<file path="src/rtl/fpadd_pipe.sv">
// Three-stage elastic floating-point adder/subtractor (align, add, normalise/round/pack).
// Define FPADD_RNE_EN for round-to-nearest-even; otherwise results are truncated.
module fpadd_pipe #(
   parameter int EXP_W = 8,
   parameter int MAN_W = 23
) (
   input  logic                 clk,
   input  logic                 rst,
   input  logic                 in_valid,
   output logic                 in_ready,
   input  logic [EXP_W+MAN_W:0] a,
   input  logic [EXP_W+MAN_W:0] b,
   input  logic                 ctrl,
   output logic                 out_valid,
   input  logic                 out_ready,
   output logic [EXP_W+MAN_W:0] ans,
   output logic                 ovf,
   output logic                 unf
);

   localparam int W   = EXP_W + MAN_W + 1;
   localparam int SW  = MAN_W + 4;
   localparam int LZW = $clog2(MAN_W + 4);
   localparam int XW  = EXP_W + LZW + 2;
   localparam logic [EXP_W-1:0] EXP_ONES = '1;
   localparam logic [W-1:0] QNAN = {1'b0, {EXP_W{1'b1}}, 1'b1, {(MAN_W-1){1'b0}}};

   function automatic logic [LZW-1:0] lzc(input logic [SW-1:0] v);
      logic [LZW-1:0] cnt;
      cnt = '0;
      for (int i = 0; i < SW; i++)
         if (v[i]) cnt = LZW'(SW - 1 - i);
      return cnt;
   endfunction

   // handshake: each stage loads when empty or when its occupant moves on this edge
   logic v1, v2, v3;
   logic ld1, ld2, ld3;

   assign ld3       = ~v3 | out_ready;
   assign ld2       = ~v2 | ld3;
   assign ld1       = ~v1 | ld2;
   assign in_ready  = ld1;
   assign out_valid = v3;

   always_ff @(posedge clk) begin
      if (rst) begin
         v1 <= 1'b0;
         v2 <= 1'b0;
         v3 <= 1'b0;
      end else begin
         if (ld1) v1 <= in_valid;
         if (ld2) v2 <= v1;
         if (ld3) v3 <= v2;
      end
   end

   // stage 1: classify, swap, align
   logic             sa, sb, ia, ib, a_big;
   logic [EXP_W-1:0] ea, eb, big_exp, sml_exp, exp_diff;
   logic [MAN_W:0]   sig_a, sig_b, big_sig, sml_sig;
   logic             big_sign, lost, spec_d;
   logic [SW-1:0]    sml_ext, sml_sh, sml_aln;
   logic [W-1:0]     spec_ans_d;

   always_comb begin
      sa       = a[W-1];
      sb       = b[W-1] ^ ctrl;
      ea       = a[W-2:MAN_W];
      eb       = b[W-2:MAN_W];
      ia       = (ea == EXP_ONES);
      ib       = (eb == EXP_ONES);
      sig_a    = (ea == '0) ? '0 : {1'b1, a[MAN_W-1:0]};
      sig_b    = (eb == '0) ? '0 : {1'b1, b[MAN_W-1:0]};
      a_big    = (a[W-2:0] >= b[W-2:0]);
      big_sign = a_big ? sa : sb;
      big_exp  = a_big ? ea : eb;
      big_sig  = a_big ? sig_a : sig_b;
      sml_exp  = a_big ? eb : ea;
      sml_sig  = a_big ? sig_b : sig_a;
      exp_diff = big_exp - sml_exp;
      sml_ext  = {sml_sig, 3'b000};
      sml_sh   = sml_ext >> exp_diff;
      lost     = |(sml_ext & ~({SW{1'b1}} << exp_diff));
      if (int'(exp_diff) >= MAN_W + 3)
         sml_aln = {{(SW-1){1'b0}}, |sml_sig};
      else
         sml_aln = {sml_sh[SW-1:1], sml_sh[0] | lost};
      spec_d = ia | ib;
      if (ia && ib && (sa != sb))
         spec_ans_d = QNAN;
      else if (ia)
         spec_ans_d = {sa, EXP_ONES, {MAN_W{1'b0}}};
      else
         spec_ans_d = {sb, EXP_ONES, {MAN_W{1'b0}}};
   end

   logic             s1_sign, s1_sub, s1_spec;
   logic [EXP_W-1:0] s1_exp;
   logic [MAN_W:0]   s1_sig_big;
   logic [SW-1:0]    s1_sig_sml;
   logic [W-1:0]     s1_spec_ans;

   always_ff @(posedge clk) begin
      if (ld1 && in_valid) begin
         s1_sign     <= big_sign;
         s1_sub      <= sa ^ sb;
         s1_exp      <= big_exp;
         s1_sig_big  <= big_sig;
         s1_sig_sml  <= sml_aln;
         s1_spec     <= spec_d;
         s1_spec_ans <= spec_ans_d;
      end
   end

   // stage 2: magnitude add or subtract (big is never smaller than small)
   logic [MAN_W+4:0] sum_d;

   always_comb begin
      if (s1_sub)
         sum_d = {1'b0, s1_sig_big, 3'b000} - {1'b0, s1_sig_sml};
      else
         sum_d = {1'b0, s1_sig_big, 3'b000} + {1'b0, s1_sig_sml};
   end

   logic             s2_sign, s2_spec;
   logic [EXP_W-1:0] s2_exp;
   logic [MAN_W+4:0] s2_sum;
   logic [W-1:0]     s2_spec_ans;

   always_ff @(posedge clk) begin
      if (ld2 && v1) begin
         s2_sign     <= s1_sign;
         s2_exp      <= s1_exp;
         s2_sum      <= sum_d;
         s2_spec     <= s1_spec;
         s2_spec_ans <= s1_spec_ans;
      end
   end

   // stage 3: normalise, round, pack, special cases
   logic [LZW-1:0]   lz;
   logic [SW-1:0]    norm;
   logic [XW-1:0]    e_n;
   logic [MAN_W-1:0] frac;
   logic [W-1:0]     ans_d;
   logic             ovf_d, unf_d;
`ifdef FPADD_RNE_EN
   logic             rnd_inc;
   logic [MAN_W+1:0] man_r;
`else
   logic             grs_unused;
   assign grs_unused = |{norm[SW-1], norm[2:0]};
`endif

   always_comb begin
      lz    = '0;
      norm  = '0;
      e_n   = '0;
      frac  = '0;
      ovf_d = 1'b0;
      unf_d = 1'b0;
`ifdef FPADD_RNE_EN
      rnd_inc = 1'b0;
      man_r   = '0;
`endif
      if (s2_sum[MAN_W+4]) begin
         norm = {s2_sum[MAN_W+4:2], s2_sum[1] | s2_sum[0]};
         e_n  = XW'(s2_exp) + XW'(1);
      end else begin
         lz   = lzc(s2_sum[SW-1:0]);
         norm = s2_sum[SW-1:0] << lz;
         e_n  = XW'(s2_exp) - XW'(lz);
      end
`ifdef FPADD_RNE_EN
      rnd_inc = norm[2] & (norm[1] | norm[0] | norm[3]);
      man_r   = {1'b0, norm[SW-1:3]} + (MAN_W+2)'(rnd_inc);
      if (man_r[MAN_W+1]) begin
         frac = man_r[MAN_W:1];
         e_n  = e_n + XW'(1);
      end else begin
         frac = man_r[MAN_W-1:0];
      end
`else
      frac = norm[SW-2:3];
`endif
      ans_d = {s2_sign, e_n[EXP_W-1:0], frac};
      if (s2_spec) begin
         ans_d = s2_spec_ans;
      end else if (s2_sum == '0) begin
         ans_d = '0;
      end else if (!e_n[XW-1] && (e_n >= XW'(EXP_ONES))) begin
         ans_d = {s2_sign, EXP_ONES, {MAN_W{1'b0}}};
         ovf_d = 1'b1;
      end else if (e_n[XW-1] || (e_n == '0)) begin
         ans_d = {s2_sign, {(W-1){1'b0}}};
         unf_d = 1'b1;
      end
   end

   always_ff @(posedge clk) begin
      if (rst) begin
         ans <= '0;
         ovf <= 1'b0;
         unf <= 1'b0;
      end else if (ld3 && v2) begin
         ans <= ans_d;
         ovf <= ovf_d;
         unf <= unf_d;
      end
   end

endmodule
</file>
<file path="config.mk">
export PLATFORM = asap7
export DESIGN_NAME = fpadd_pipe
export DESIGN_NICKNAME = d
export VERILOG_FILES = /design/src/rtl/fpadd_pipe.sv
export SDC_FILE = /design/constraint.sdc
export NUM_CORES = 1
export LEC_CHECK = 0
export BUFFER_PORTS_ARGS = -buffer_cell BUFx3_ASAP7_75t_R
export CAP_MARGIN = 5
export CORE_UTILIZATION = 59
export CORNER = BC
export DETAILED_ROUTE_END_ITERATION = 10
export PLACE_DENSITY = 0.76
export SLEW_MARGIN = 20
export SYNTH_ARGS = -nofsm -noshare
export SYNTH_HDL_FRONTEND = slang
export SYNTH_SLANG_ARGS = --single-unit
</file>
<file path="constraint.sdc">
# times in ps, capacitances in fF
create_clock -name clk -period 775 [get_ports clk]
set_clock_uncertainty 15 [all_clocks]
set_input_delay 38.75 -clock clk [delete_from_list [all_inputs] [get_ports clk]]
set_output_delay 38.75 -clock clk [all_outputs]
set_load 2 [all_outputs]
</file>
Word-level counts from Yosys, hierarchy flattened
Index checks and enable logic that the tools add are counted.
{"block": "word_totals", "output_inout_bits": 36, "word_cells": 111, "inputBits": 69, "regBits": 201}
{"block": "op_classes", "eq_ne": 3, "n_reduce_logical": 14, "mux": 51, "shift": 3, "n_bitwise": 13, "order_cmp": 3, "add_sub_neg": 5}
{"operator": "5-bit two-way mux", "count": 28}
{"operator": "24-bit two-way mux", "count": 4}
{"operator": "32-bit two-way mux", "count": 3}
{"operator": "31-bit two-way mux", "count": 2}
{"operator": "31-bit greater-or-equal comparator", "count": 1}
{"operator": "27-bit by 27-bit adder with 28-bit output", "count": 1}
{"operator": "28-bit logical NOT", "count": 1}
{"operator": "28-bit two-way mux", "count": 1}
{"operator": "27-bit by 27-bit subtractor with 28-bit output", "count": 1}
{"operator": "27-bit AND", "count": 1}
{"operator": "27-bit NOT", "count": 1}
{"operator": "27-bit OR reduction", "count": 1}
{"operator": "27-bit by 5-bit << shifter with 26-bit output", "count": 1}
{"operator": "27-bit by 8-bit << shifter with 27-bit output, first input constant", "count": 1}
{"operator": "27-bit by 8-bit right shift with 27-bit output", "count": 1}
{"operator": "26-bit two-way mux", "count": 1}
{"operator": "24-bit OR reduction", "count": 1}
{"operator": "8-bit equality test, second input constant", "count": 2}
{"operator": "8-bit logical NOT", "count": 2}
{"operator": "8-bit two-way mux", "count": 2}
{"operator": "15-bit by 8-bit greater-or-equal comparator with 1-bit output, second input constant", "count": 1}
{"operator": "15-bit logical NOT", "count": 1}
{"operator": "15-bit two-way mux", "count": 1}
{"operator": "8-bit by 1-bit adder with 9-bit output, second input constant", "count": 1}
{"operator": "11 further kinds", "count": 32}

Longest topological paths before layout
Gate-level depths: netlist of the first run.
{"block": "logic_depth", "depth_word": 36, "depth_mapped": 30}

Worst setup path before layout of the first run
No wires, ideal clock.
{"block": "synth_path", "path_type": "register to register", "from": "reg s2_sum[2]", "to": "reg ans[16]", "n_path_buf": 6, "path_stages_with_launch": 31, "t_arrival_ps": 580.8, "slack_ps": 167.4, "period_less_slack_ps": 607.6, "cell_sequence": "DFFHQNx1 INVx1 OA21x2 OAI21x1 AO21x1 AO21x1 AO21x1 AO21x1 NAND2x1 AO21x1 AO221x1 BUFx2 OAI21x1 BUFx2 BUFx2 BUFx2 NAND2x1 FAx1 MAJx2 MAJx2 XNOR2x2 AO21x1 XNOR2x2 INVx1 OR4x1 OR5x1 AOI21x1 OR5x1 BUFx3 BUFx6f OAI22x1"}
{"block": "synth_via", "elab_chain_len": 34, "elab_cells_between_ends": 40}
{"item": "start: declaration", "line": "128", "source": "logic [MAN_W+4:0] s2_sum;"}
{"item": "start signal: assignment", "line": "135", "source": "s2_sum <= sum_d;"}
{"item": "branches (longest 32 deep; another with 5-bit two-way mux)"}
{"item": "32-bit two-way mux (*)", "line": "190", "source": "end else if (s2_sum == '0) begin"}
{"item": "32-bit two-way mux (*)", "line": "188", "source": "if (s2_spec) begin"}
{"item": "end signal: assignment", "line": "207", "source": "ans <= ans_d;"}
{"item": "end: declaration", "line": "16", "source": "output logic [EXP_W+MAN_W:0] ans,"}
Mark *: on every way between the ends. The select of a mux whose other input is x is not followed.
A chain may end at the register's enable or synchronous reset.

Final worst setup path of the first run
Same ends and word-level chain as after synthesis.

==> impl_summary.log, run 1 <==
[metrics] Compound-Gate Fraction of Synth Area: 39.46%
[metrics] Slowest-stage cell, CP: OR5x1_ASAP7_75t_R
[metrics] HPWL after detailed placement: 3434 um
[metrics] layout cell share with drive strength beyond 1: a little over two fifths
[metrics] Slew Limit Fails: 0
[metrics] vias after detailed routing: 16320
[metrics] buffers added on ports: between 100 and 150
[metrics] setup repair after global routing missed its margin: no
[metrics] commonest non-fill, non-tap cell in the layout: INVx1_ASAP7_75t_R
[metrics] end point of the most critical hold path: s1_exp[3]
[metrics] Total Routed Length: 4490 um
[metrics] part of the Yosys area used for sequential elements: 20.73%
[metrics] library cell appearing most often on the critical path: OA211x2_ASAP7_75t_R
[metrics] Worst Hold Margin: 2.811 ps
[metrics] final setup violating endpoints: 0
[metrics] arrival time at the worst endpoint: 683 ps
[metrics] type of the tightest min-delay check: input pin to register
[metrics] maximum number of buffers from clock root to sink: 2
[metrics] pin count of the biggest net entering global routing: 64
[metrics] placer's final routability congestion estimate: 0.5851
[metrics] worst path required time: 816 ps
[metrics] diode insertion count for antenna repair: 0
[metrics] final critical delay including setup and external delays: 642.2 ps
[metrics] Primary FF master, synth: DFFHQNx1_ASAP7_75t_R
[metrics] crit path kind: register to register
[metrics] Cell Pwr Density: 7882 nW/um^2
[metrics] dominant combinational cell family by area after synthesis: compound AO/OA/AOI/OAI gates
[metrics] vertical die dimension: 20.33 um
[metrics] parity-gate share of the synthesized area counting xor and xnor cells: under 10%
[metrics] cells on worst reg2reg path: 22
[metrics] Register-to-Register Setup Slack: 133 ps
[metrics] upper clock frequency limit: 1.557 GHz
[metrics] Core Box Area: 331.2 um^2
[metrics] post-synthesis average cell area: roughly 0.12 um^2
[metrics] total routing usage reported by global routing: 12.97%
[metrics] sinks on the clock net: 141
[metrics] worst-path maximum fanout: 32
[metrics] headroom to the max-slew limit: roughly two fifths
[metrics] register bit count reported by yosys: 141
[metrics] final total negative setup slack: 0 ps
[metrics] async set-or-reset flop fraction in the synthesized netlist: 0%
[metrics] global route overflow: 0
[metrics] first-pass GRT wire length: 7111 um
[metrics] count of TritonRoute iterations in the first routing pass: 4
[metrics] DRC: 0
[metrics] Worst Max-Slew Pin Slew: around 200 ps
[metrics] Lkg Pwr: 0.1404 uW
[metrics] TritonCTS buffer count: 17
[metrics] ratio of routed vias to standard cells: 8.481
[metrics] result of the run: completed
[metrics] simple-gate share of the synthesized area: 20.74%
[metrics] synthesized netlist net count: around 1800
[metrics] number of design-rule violations left by the first detailed-router iteration: 514
[metrics] drt wl/cell: 2.334 um
[metrics] die extent in x: 20.33 um
[metrics] standard cell area after detailed placement: around 200 um^2
[metrics] number of H-tree branching levels: 4
[metrics] share of the clock period used by the worst path after layout: 82.87%
[metrics] worst hold start: a[26]
[metrics] Total Die Area: 413.5 um^2
[metrics] Yosys Warn Count: 1
[metrics] clock-pin slew on the worst setup and hold paths: 12 ps
[metrics] insertion delay of the later-clocked pin in the worst-skew pair: 63 ps
[metrics] row count: 67
[metrics] area delta synth->final: 7.263%
[metrics] TritonCTS clock tree: built
[metrics] number of hold-slack violations in the final timing report: 0
[metrics] max-cap violations: 0
[metrics] Setup crit start kind: register
[metrics] Cells on Worst Hold Path: 4
[metrics] remaining antenna violation count after routing: 0
[metrics] IO Pins: 105
[metrics] Critical Path Max Stage Delay: 82 ps
[metrics] Syn Inst Count: around 1700
[metrics] highest-count cells in the layout ignoring fill and taps: INVx1_ASAP7_75t_R (184), AO21x1_ASAP7_75t_R (167), DFFHQNx1_ASAP7_75t_R (141)
[metrics] type of destination of the critical path: register
[metrics] startpoint of the most critical register-to-register path: s2_sum[2]
[metrics] Peak supply drop: around 0.0028 V
[metrics] via count of the first global-routing pass: 14540
[metrics] cell-by-cell listing of the critical path: INVx1 -> OR3x1 -> AND3x1 -> OA211x2 -> OA211x2 -> OA211x2 -> OA211x2 -> OAI21x1 -> AND3x2 -> INVx1 -> FAx1 -> MAJx2 -> MAJx2 -> XNOR2x2 -> AO21x1 -> XNOR2x2 -> INVx1 -> OR4x1 -> OR5x1 -> AOI21x1 -> OR5x1 -> OAI22x1
[metrics] fraction of the mapped netlist area in adder cells: 3.418%
[metrics] endpoint of the most critical register-to-register path: ans[16]
[metrics] root buffer cell: BUFx4_ASAP7_75t_R
[metrics] count of cell types in the netlist: 44
[metrics] Post-Synthesis Cell Area: 198.3 um^2
[metrics] post-route cell area: between 200 and 250 um^2
[metrics] initial core utilization: 59.89%
[metrics] Nets: approximately 1900
==> stage by stage <==
stage,utilization [%],cells,worst slack [ps],total power (uW)
finish,64.24,1924,132.8,1677
global route,64.24,1924,120.9,1722
CTS,64.22,1923,140.5,1669
detailed placement,60.94,1826,141.5,1343
global placement,60.94,1826,147.3,1336
floorplan,-,1717,167.4,1263
==> synth_stat cells (all sizes together) (14+ instances only) <==
cell type / n / area share, %
INV: 184 / 4.1
AO21: 168 / 7.4
DFFHQN: 141 / 21
BUF: 136 / 5.1
OA211: 119 / 7.0
AND2: 111 / 4.9
OA21: 106 / 5.5
NAND2: 94 / 4.1
OR2: 65 / 2.9
XNOR2: 60 / 4.9
AND3: 56 / 2.5
AOI21: 51 / 3.0
OR3: 49 / 2.2
MAJ: 47 / 3.1
AO32: 45 / 2.6
AO221: 43 / 3.2
NOR2: 37 / 1.6
OAI21: 29 / 1.7
AO22: 25 / 1.7
OAI22: 24 / 1.8
XOR2: 20 / 1.6
AND4: 16 / 0.82
AOI211: 14 / 1.2
==> cell families after synthesis <==
family                     after synthesis
DFF                                    141
buffers and inverters                  320
adders and majority gates               50
and+or+nand+nor                        455
AOI/OAI and AO/OA                      671
xor gates and xnor gates                80
==> repair_timing <==
| item | CTS | global route |
|---|---|---|
| setup endpoints to repair | 0 | 0 |
| endpoints found under the hold margin | 41 | 1 |
| gates resized for setup | 0 | 0 |
| hold buffers | 66 | 1 |
| setup buffers | 0 | 0 |
==> worst max path at each step <==
stage / start / end / slack, ps / cells past startpoint
after CTS: s2_sum[2] / ans[16] / 141 / 22
after global routing: s2_sum[2] / ans[16] / 121 / 22
final: s2_sum[2] / ans[16] / 133 / 22
after floorplan: s2_sum[2] / ans[16] / 167 / 30
after global placement: s2_sum[2] / ans[16] / 147 / 22
after detailed placement: s2_sum[2] / ans[16] / 142 / 22
==> layout make-up <==
| class | count | area [um^2] |
|---|---|---|
| inverter | 184 | 8.048 |
| clock buffer | 27 | 5.686 |
| timing repair buffer | 178 | 14.59 |
| clock inverter | 4 | 0.3645 |
| tap | 134 | 3.907 |
| multi-input combinational | 1256 | 139.0 |
| sequential | 141 | 41.12 |
| fill | 1796 | 118.4 |
==> metal layers <==
layer	track usage, %	vias to the layer above	wire [um]
M7	0	-	0
M2	29.28	8858	1623
M4	2.367	86	448
M3	28.19	1079	2321
M6	0	0	0
M1	-	6295	-
M5	2.637	0	97
==> worst max-delay path: cells and delay by family, from the launching register on <==
| family | cells | cell delay [ps] |
|---|---|---|
| AO/OA/AOI/OAI | 8 | 148 |
| XOR/XNOR | 2 | 46 |
| adder cells (fa/ha/maj) | 3 | 77 |
| buffers and inverters | 3 | 48 |
| flip-flops | 1 | 47 |
| AND/OR/NAND/NOR | 6 | 233 |
==> power breakdown <==
group / leakage, uW / total, uW / switching (uW) / internal [uW]
Clock: 0.00570 / 322 / 115 / 208
Sequential: 0.0219 / 419 / 75.4 / 344
Combinational: 0.113 / 935 / 449 / 486
==> state kept, by name, indices dropped and copies added, names as in the netlist <==
register / flops
s2_spec_ans: 2
s1_exp: 8
s1_sub: 1
s1_spec: 1
v2: 1
s2_sum: 28
s1_sig_big: 24
s2_spec: 1
v1: 1
s1_sign: 1
ans: 32
s2_exp: 8
s2_sign: 1
s1_spec_ans: 2
ovf: 1
s1_sig_sml: 27
unf: 1
out_valid: 1
No activity file was read; power rests on OpenSTA's default activity.
==> run 2: changes to the inputs <==
- CORE_UTILIZATION: 59 -> 56
- clock period: 775 -> 550 ps (I/O delays scaled with it)
==> run 2 against run 1 <==
Count of clock-buffer cells in the layout is 2 lower. Register-to-register slack worse by 99 ps. Critical path depth is 1 higher. Total power is 43% higher. Fmax is 24% higher. Largest power group unchanged.
==> impl_summary.log, run 2 (same netlist as run 1, synthesis figures left out) <==
[metrics] IO Pins: ~110
[metrics] Nets: 1931
[metrics] Total Routed Length: 4630 um
[metrics] pin count of the biggest net entering global routing: 42
[metrics] via count of the first global-routing pass: about 15000
[metrics] Internal Pwr Total: 1477 uW
[metrics] Total Die Area: ~430 um^2
[metrics] ratio of routed vias to standard cells: 8.277
[metrics] overall power consumption: 2395 uW
[metrics] maximum number of buffers from clock root to sink: 2
[metrics] die extent in x: 20.82 um
[metrics] number of design-rule violations left by the first detailed-router iteration: 539
[metrics] insertion delay of the later-clocked pin in the worst-skew pair: roughly 63 ps
[metrics] sinks on the clock net: ~140
[metrics] Core Box Area: about 350 um^2
[metrics] vertical die dimension: around 21 um
[metrics] share of the clock period used by the worst path after layout: a little over nine tenths
[metrics] Lkg Pwr: 0.1451 uW
[metrics] layout cell share with drive strength beyond 1: roughly 46%
[metrics] Final Core Density: 62.64%
[metrics] number of cells upsized or downsized after cts: 0
[metrics] Largest register FFs: 32
[metrics] standard cell area after detailed placement: 203.4 um^2
[metrics] Worst Max-Slew Pin Slew: 201.0 ps
[metrics] worst hold start: in_valid
[metrics] total routing usage reported by global routing: 12.65%
[metrics] register bank with the most flops: ans
[metrics] Setup crit start kind: register
[metrics] Slew Limit Fails: 0
[metrics] Register Area: between 40 and 50 um^2
[metrics] worst path required time: 590 ps
[metrics] registers with the highest flip-flop counts: ans: 32 flops, s2_sum: 28 flops, s1_sig_sml: 27 flops
[metrics] combinational share of power: 56.3%
[metrics] area delta synth->final: 10.57%
[metrics] Cell Pwr Density: ~11000 nW/um^2
[metrics] final critical delay including setup and external delays: 515.8 ps
[metrics] highest-count cells in the layout ignoring fill and taps: INVx1_ASAP7_75t_R (182), AO21x1_ASAP7_75t_R (167), DFFHQNx1_ASAP7_75t_R (141)
[metrics] first-pass GRT wire length: 7269 um
[metrics] headroom to the max-slew limit: 37.20%
[metrics] Cells on Worst Hold Path: 5
[metrics] drt wl/cell: about 2.3 um
[metrics] arrival time at the worst endpoint: roughly 560 ps
[metrics] placer's final routability congestion estimate: 0.6012
[metrics] share of total power in the clock network: 19.1%
[metrics] share of total power in sequential cells: between 20% and 30%
[metrics] DRC: 0
[metrics] switching part of the total: 38.33%
[metrics] end point of the most critical hold path: s1_sig_sml[1]
[metrics] fillers: about 1800
[metrics] count of TritonRoute iterations in the first routing pass: 6
[metrics] diode insertion count for antenna repair: 0
[metrics] worst-path maximum fanout: 19
[metrics] TritonCTS clock tree: built
[metrics] cells on worst reg2reg path: 23
[metrics] clock-pin slew on the worst setup and hold paths: 13 ps
[metrics] max-cap violations: 0
[metrics] root buffer cell: BUFx4_ASAP7_75t_R
[metrics] final setup violating endpoints: 0
[metrics] Worst Hold Margin: ~2.9 ps
[metrics] HPWL after detailed placement: 3501 um
[metrics] TritonCTS buffer count: 17
[metrics] result of the run: completed
[metrics] type of the tightest min-delay check: input pin to register
[metrics] crit path kind: register to register
[metrics] endpoint of the most critical register-to-register path: ans[16]
[metrics] net switching power: 918.1 uW
[metrics] vias after detailed routing: between 15000 and 20000
[metrics] upper clock frequency limit: 1.939 GHz
[metrics] initial core utilization: between 50% and 60%
[metrics] number of hold-slack violations in the final timing report: 0
[metrics] global route overflow: 0
[metrics] type of destination of the critical path: register
[metrics] Register-to-Register Setup Slack: about 34 ps
[metrics] multi-input combinational cell area: about 140 um^2
[metrics] commonest non-fill, non-tap cell in the layout: INVx1_ASAP7_75t_R
[metrics] number of H-tree branching levels: 4
[metrics] buffers added on ports: roughly 100
[metrics] remaining antenna violation count after routing: 0
[metrics] setup repair after global routing missed its margin: no
[metrics] post-route cell area: 219.3 um^2
[metrics] Peak supply drop: 0.004030 V
[metrics] final total negative setup slack: 0 ps
[metrics] row count: 69
[metrics] startpoint of the most critical register-to-register path: s2_sum[2]
## run 2: changes by cell type in the layout (fill, tap and decap cells not counted), sizes merged
cell	delta
BUF	+79
INV	+3
## run 2: power by group through the flow
| stage | clock, uW | sequential (uW) | combinational [uW] |
|---|---|---|---|
| after global placement | 0 | 599 | 1290 |
| final | 457 | 590 | 1350 |
| after CTS | 459 | 589 | 1340 |
| after detailed placement | 0 | 600 | 1300 |
| after global routing | 471 | 595 | 1390 |
| after floorplan | 0 | 548 | 1250 |
## run 2: cell type report
class | instances | area share [%]
clock inverter | 7 | 0.3191
clock buffer | 25 | 2.467
tap | 138 | 1.835
inverter | 184 | 3.690
multi-input combinational | 1256 | 63.42
timing repair buffer | 259 | 9.521
sequential | 141 | 18.75
## run 2: metal layers
layer	GRT usage (%)	wire (um)	share of wire (%)
M2	28.43	1657	36
M3	27.61	2411	52
M4	2.230	456	9.8
M5	2.540	104	2.2
M6	0	0	0
M7	0	0	0
## run 2: worst max-delay path, cell delays in order (launching register included)
cell                  delay [ps]
DFFHQNx1_ASAP7_75t_R          48
INVx1_ASAP7_75t_R             15
OR3x1_ASAP7_75t_R             22
AND3x1_ASAP7_75t_R            13
OA211x2_ASAP7_75t_R           21
OA211x2_ASAP7_75t_R           23
OA211x2_ASAP7_75t_R           23
OA211x2_ASAP7_75t_R           23
OAI21x1_ASAP7_75t_R            9
AND3x2_ASAP7_75t_R            24
INVx3_ASAP7_75t_R              7
FAx1_ASAP7_75t_R              24
MAJx2_ASAP7_75t_R             23
MAJx2_ASAP7_75t_R             18
XNOR2x2_ASAP7_75t_R           24
AO21x1_ASAP7_75t_R            15
XNOR2x2_ASAP7_75t_R           23
INVx2_ASAP7_75t_R              6
OR4x1_ASAP7_75t_R             24
OR5x1_ASAP7_75t_R             30
AOI21x1_ASAP7_75t_R           15
OR5x1_ASAP7_75t_R             19
BUFx6f_ASAP7_75t_R            20
OAI22x1_ASAP7_75t_R           13
## run 2: worst max-delay path by stage
stage | startpoint | to | slack (ps) | depth (start not counted)
3_3_place_gp | s2_sum[2] | ans[16] | 43 | 23
4_1_cts | s2_sum[2] | ans[16] | 38 | 23
6_report | s2_sum[2] | ans[16] | 34 | 23
5_1_grt | s2_sum[2] | ans[14] | 26 | 20
2_1_floorplan | s2_sum[2] | ans[16] | -2 | 30
3_5_place_dp | s2_sum[2] | ans[16] | 39 | 23
## run 2: timing repair
item / CTS / global route
hold buffers: 134 / 0
endpoints found under the hold margin: 51 / 0
setup buffers: 0 / 0
## run 2: stage by stage
step | std cells | worst slack (ps)
after floorplan | 1717 | -1.677
after global placement | 1844 | 43.13
after detailed placement | 1844 | 38.95
after CTS | 2010 | 38.33
after global routing | 2010 | 25.89
final | 2010 | 34.15
==> run 3: changes to the inputs <==
- REMOVE_ABC_BUFFERS: default -> 1
- clock period: 550 -> 424 ps (I/O delays scaled with it)
==> run 3 against run 2 <==
Largest cell class unchanged. Wire length rose by 2.1%. Highest routed layer unchanged. Cell count rose by 14%. Die area did not move. The run now ends with negative setup slack unresolved. Global-route usage rose by 0.28 points. Fmax rose by 4.7%. Largest power group unchanged. Critical path type unchanged. Via count rose by 6.9%. Critical endpoint is now ans[8]. Design area rose by 11%.
==> impl_summary.log, run 3 (same netlist as run 1, synthesis figures left out) <==
[metrics] result of the run: complete, but fails checks
[metrics] violations in the final reports: negative setup slack
[metrics] root buffer cell: BUFx4_ASAP7_75t_R
[metrics] count of TritonRoute iterations in the first routing pass: 4
[metrics] crit path kind: register to register
[metrics] Total Die Area: 433.4 um^2
[metrics] Levels on crit path: 23
[metrics] cell-by-cell listing of the critical path: INVx2 -> OR3x1 -> AND3x1 -> OA211x2 -> OA211x2 -> OA211x2 -> OA211x2 -> OAI21x1 -> AND3x2 -> INVx2 -> FAx1 -> MAJx2 -> MAJx2 -> XNOR2x2 -> AO21x1 -> XNOR2x2 -> INVx2 -> OR4x1 -> OR5x1 -> AOI21x1 -> OR5x1 -> BUFx3 -> OAI22x1
[metrics] Setup crit start kind: register
[metrics] end point of the critical path: ans[8]
[metrics] worst setup slack after placement: -84.66 ps
[metrics] ratio of routed vias to standard cells: 7.779
[metrics] Register-to-Register Setup Slack: -69 ps
[metrics] Cells on Worst Hold Path: 6
[metrics] drt wl/cell: 2.067 um
[metrics] Cell Pwr Density: 13890 nW/um^2
[metrics] share of total power in the clock network: 18.8%
[metrics] fillers: 1754
[metrics] crit-path leading delay family: simple AND/OR/NAND/NOR gates
[metrics] IO Pins: 105
[metrics] registers with the highest flip-flop counts: ans: 32 flops, s2_sum: 28 flops, s1_sig_sml: 27 flops
[metrics] wl on M2: approximately 1600 um
[metrics] buffers added on ports: 104
[metrics] highest-count cells in the layout ignoring fill and taps: BUFx3_ASAP7_75t_R (390), INVx1_ASAP7_75t_R (179), AO21x1_ASAP7_75t_R (167)
[metrics] layout cell share with drive strength beyond 1: about 53%
[metrics] worst-path maximum fanout: 5
[metrics] standard cell area after detailed placement: ~230 um^2
[metrics] Core Box Area: 350.1 um^2
[metrics] TritonCTS buffer count: 17
[metrics] TritonCTS clock tree: built
[metrics] DRC: 0
[metrics] insertion delay of the later-clocked pin in the worst-skew pair: 64 ps
[metrics] upper clock frequency limit: 2.030 GHz
[metrics] area delta synth->final: 23.25%
[metrics] Slew Limit Fails: 0
[metrics] commonest non-fill, non-tap cell in the layout: BUFx3_ASAP7_75t_R
[metrics] post-route cell area: around 240 um^2
[metrics] Peak supply drop: 0.004902 V
[metrics] cells on worst reg2reg path: 23
[metrics] remaining antenna violation count after routing: 0
[metrics] net switching power: 1235 uW
[metrics] type of destination of the critical path: register
[metrics] final setup violating endpoints: 33
[metrics] pin count of the biggest net entering global routing: 42
[metrics] Critical Path Max Stage Delay: 42 ps
[metrics] row count: 69
[metrics] Worst Max-Slew Pin Slew: ~180 ps
[metrics] Slowest-stage cell, CP: DFFHQNx1_ASAP7_75t_R
[metrics] worst-case setup margin in the final layout: -68.65 ps
[metrics] critical path buffer and inverter count: 4
[metrics] maximum number of buffers from clock root to sink: 2
[metrics] share of the clock period used by the worst path after layout: 116.2%
[metrics] combinational share of power: 60.3%
[metrics] endpoint of the most critical register-to-register path: ans[8]
[metrics] vias after detailed routing: 17790
[metrics] headroom to the max-slew limit: about 45%
[metrics] number of hold-slack violations in the final timing report: 0
[metrics] number of design-rule violations left by the first detailed-router iteration: 441
[metrics] max-cap violations: 0
[metrics] worst path required time: around 470 ps
[metrics] share of total power in sequential cells: a little over a fifth
[metrics] startpoint of the most critical register-to-register path: s2_sum[2]
[metrics] vertical die dimension: 20.82 um
[metrics] type of the tightest min-delay check: input pin to register
[metrics] diode insertion count for antenna repair: 0
[metrics] global route overflow: 0
[metrics] library cell appearing most often on the critical path: OA211x2_ASAP7_75t_R
[metrics] total routing usage reported by global routing: 12.93%
[metrics] arrival time at the worst endpoint: 534 ps
[metrics] Total Routed Length: 4727 um
[metrics] via count of the first global-routing pass: 16200
[metrics] number of H-tree branching levels: 4
[metrics] switching part of the total: 36.35%
[metrics] HPWL after detailed placement: 3667 um
[metrics] placer's final routability congestion estimate: 0.6300
[metrics] M4 wire length: 484 um
[metrics] crit path from: s2_sum[2]
[metrics] register bank with the most flops: ans
[metrics] first-pass GRT wire length: 7526 um
[metrics] Internal Pwr Total: 2161 uW
[metrics] Lkg Pwr: 0.1688 uW
[metrics] sinks on the clock net: 141
[metrics] final critical delay including setup and external delays: between 400 and 500 ps
[metrics] setup repair after global routing missed its margin: yes
[metrics] M3 wirelength from detailed routing: 2485 um
[metrics] Largest register FFs: 32
[metrics] Nets: 2208
[metrics] die extent in x: around 21 um
[metrics] clock-pin slew on the worst setup and hold paths: 13 ps
[metrics] initial core utilization: 56.65%
==> run 3: how the worst min path moves through the flow <==
stage                       start        end  slack, ps
final                       a[23]  s1_exp[0]          3
after global routing        a[23]  s1_exp[0]        0.9
after CTS                   a[23]  s1_exp[0]        0.3
after detailed placement   ans[4]     ans[4]         20
after global placement    ans[19]    ans[19]         20
after floorplan               rst  out_valid        0.9
==> run 3: layout make-up <==
cell class	count	area, um^2	share of cell area (%)
Multi-Input combinational cell	1256	139.0	56.88
Clock inverter	6	0.7873	0.3221
Timing Repair Buffer	536	45.31	18.54
Clock buffer	26	6.051	2.475
Sequential cell	141	41.12	16.82
Tap cell	138	4.024	1.646
Inverter	184	8.121	3.322
==> run 3: per-stage QoR <==
step / setup TNS, ps / cells / util [%] / power (uW) / hold slack (ps)
floorplan: -10480 / 1581 / - / 2226 / 0.9344
global placement: -3239 / 2096 / 64.44 / 2668 / 20.24
detailed placement: -3445 / 2096 / 64.44 / 2685 / 20.45
CTS: -1890 / 2272 / 69.44 / 3364 / 0.2822
global route: -2257 / 2287 / 69.82 / 3488 / 0.9150
finish: -1912 / 2287 / 69.82 / 3396 / 2.985
==> run 3: what timing repair did <==
| item | CTS | global route |
|---|---|---|
| hold buffers | 138 | 0 |
| endpoints found under the hold margin | 55 | 0 |
| endpoints found under the setup margin | 34 | 41 |
| setup buffers | 6 | 15 |
| pin swaps | 32 | 13 |
| gates cloned | 1 | 0 |
| resized for setup | 6 | 3 |
==> run 3: power by group through the flow <==
stage	logic (uW)	registers (uW)	clock network (uW)
after floorplan	1470	760	0
after global placement	1940	724	0
final	2050	712	638
after detailed placement	1960	726	0
after global routing	2110	717	657
after CTS	2010	711	642
==> run 3: per-layer routing <==
layer | vias to the layer above | track usage, % | part of all wire [%]
M5 | 0 | 2.934 | 2.7
M4 | 115 | 2.365 | 10
M3 | 1174 | 28.60 | 53
M2 | 9488 | 28.22 | 35
M7 | - | 0 | 0
M6 | 0 | 0 | 0
M1 | 7013 | - | -
==> run 3: worst reg2reg max path: stages (launching register included) <==
cell	delay, ps
DFFHQNx1_ASAP7_75t_R	42
INVx2_ASAP7_75t_R	9
OR3x1_ASAP7_75t_R	21
AND3x1_ASAP7_75t_R	13
OA211x2_ASAP7_75t_R	21
OA211x2_ASAP7_75t_R	23
OA211x2_ASAP7_75t_R	22
OA211x2_ASAP7_75t_R	23
OAI21x1_ASAP7_75t_R	9
AND3x2_ASAP7_75t_R	23
INVx2_ASAP7_75t_R	8
FAx1_ASAP7_75t_R	22
MAJx2_ASAP7_75t_R	23
MAJx2_ASAP7_75t_R	18
XNOR2x2_ASAP7_75t_R	24
AO21x1_ASAP7_75t_R	15
XNOR2x2_ASAP7_75t_R	23
INVx2_ASAP7_75t_R	6
OR4x1_ASAP7_75t_R	24
OR5x1_ASAP7_75t_R	30
AOI21x1_ASAP7_75t_R	13
OR5x1_ASAP7_75t_R	26
BUFx3_ASAP7_75t_R	24
OAI22x1_ASAP7_75t_R	10
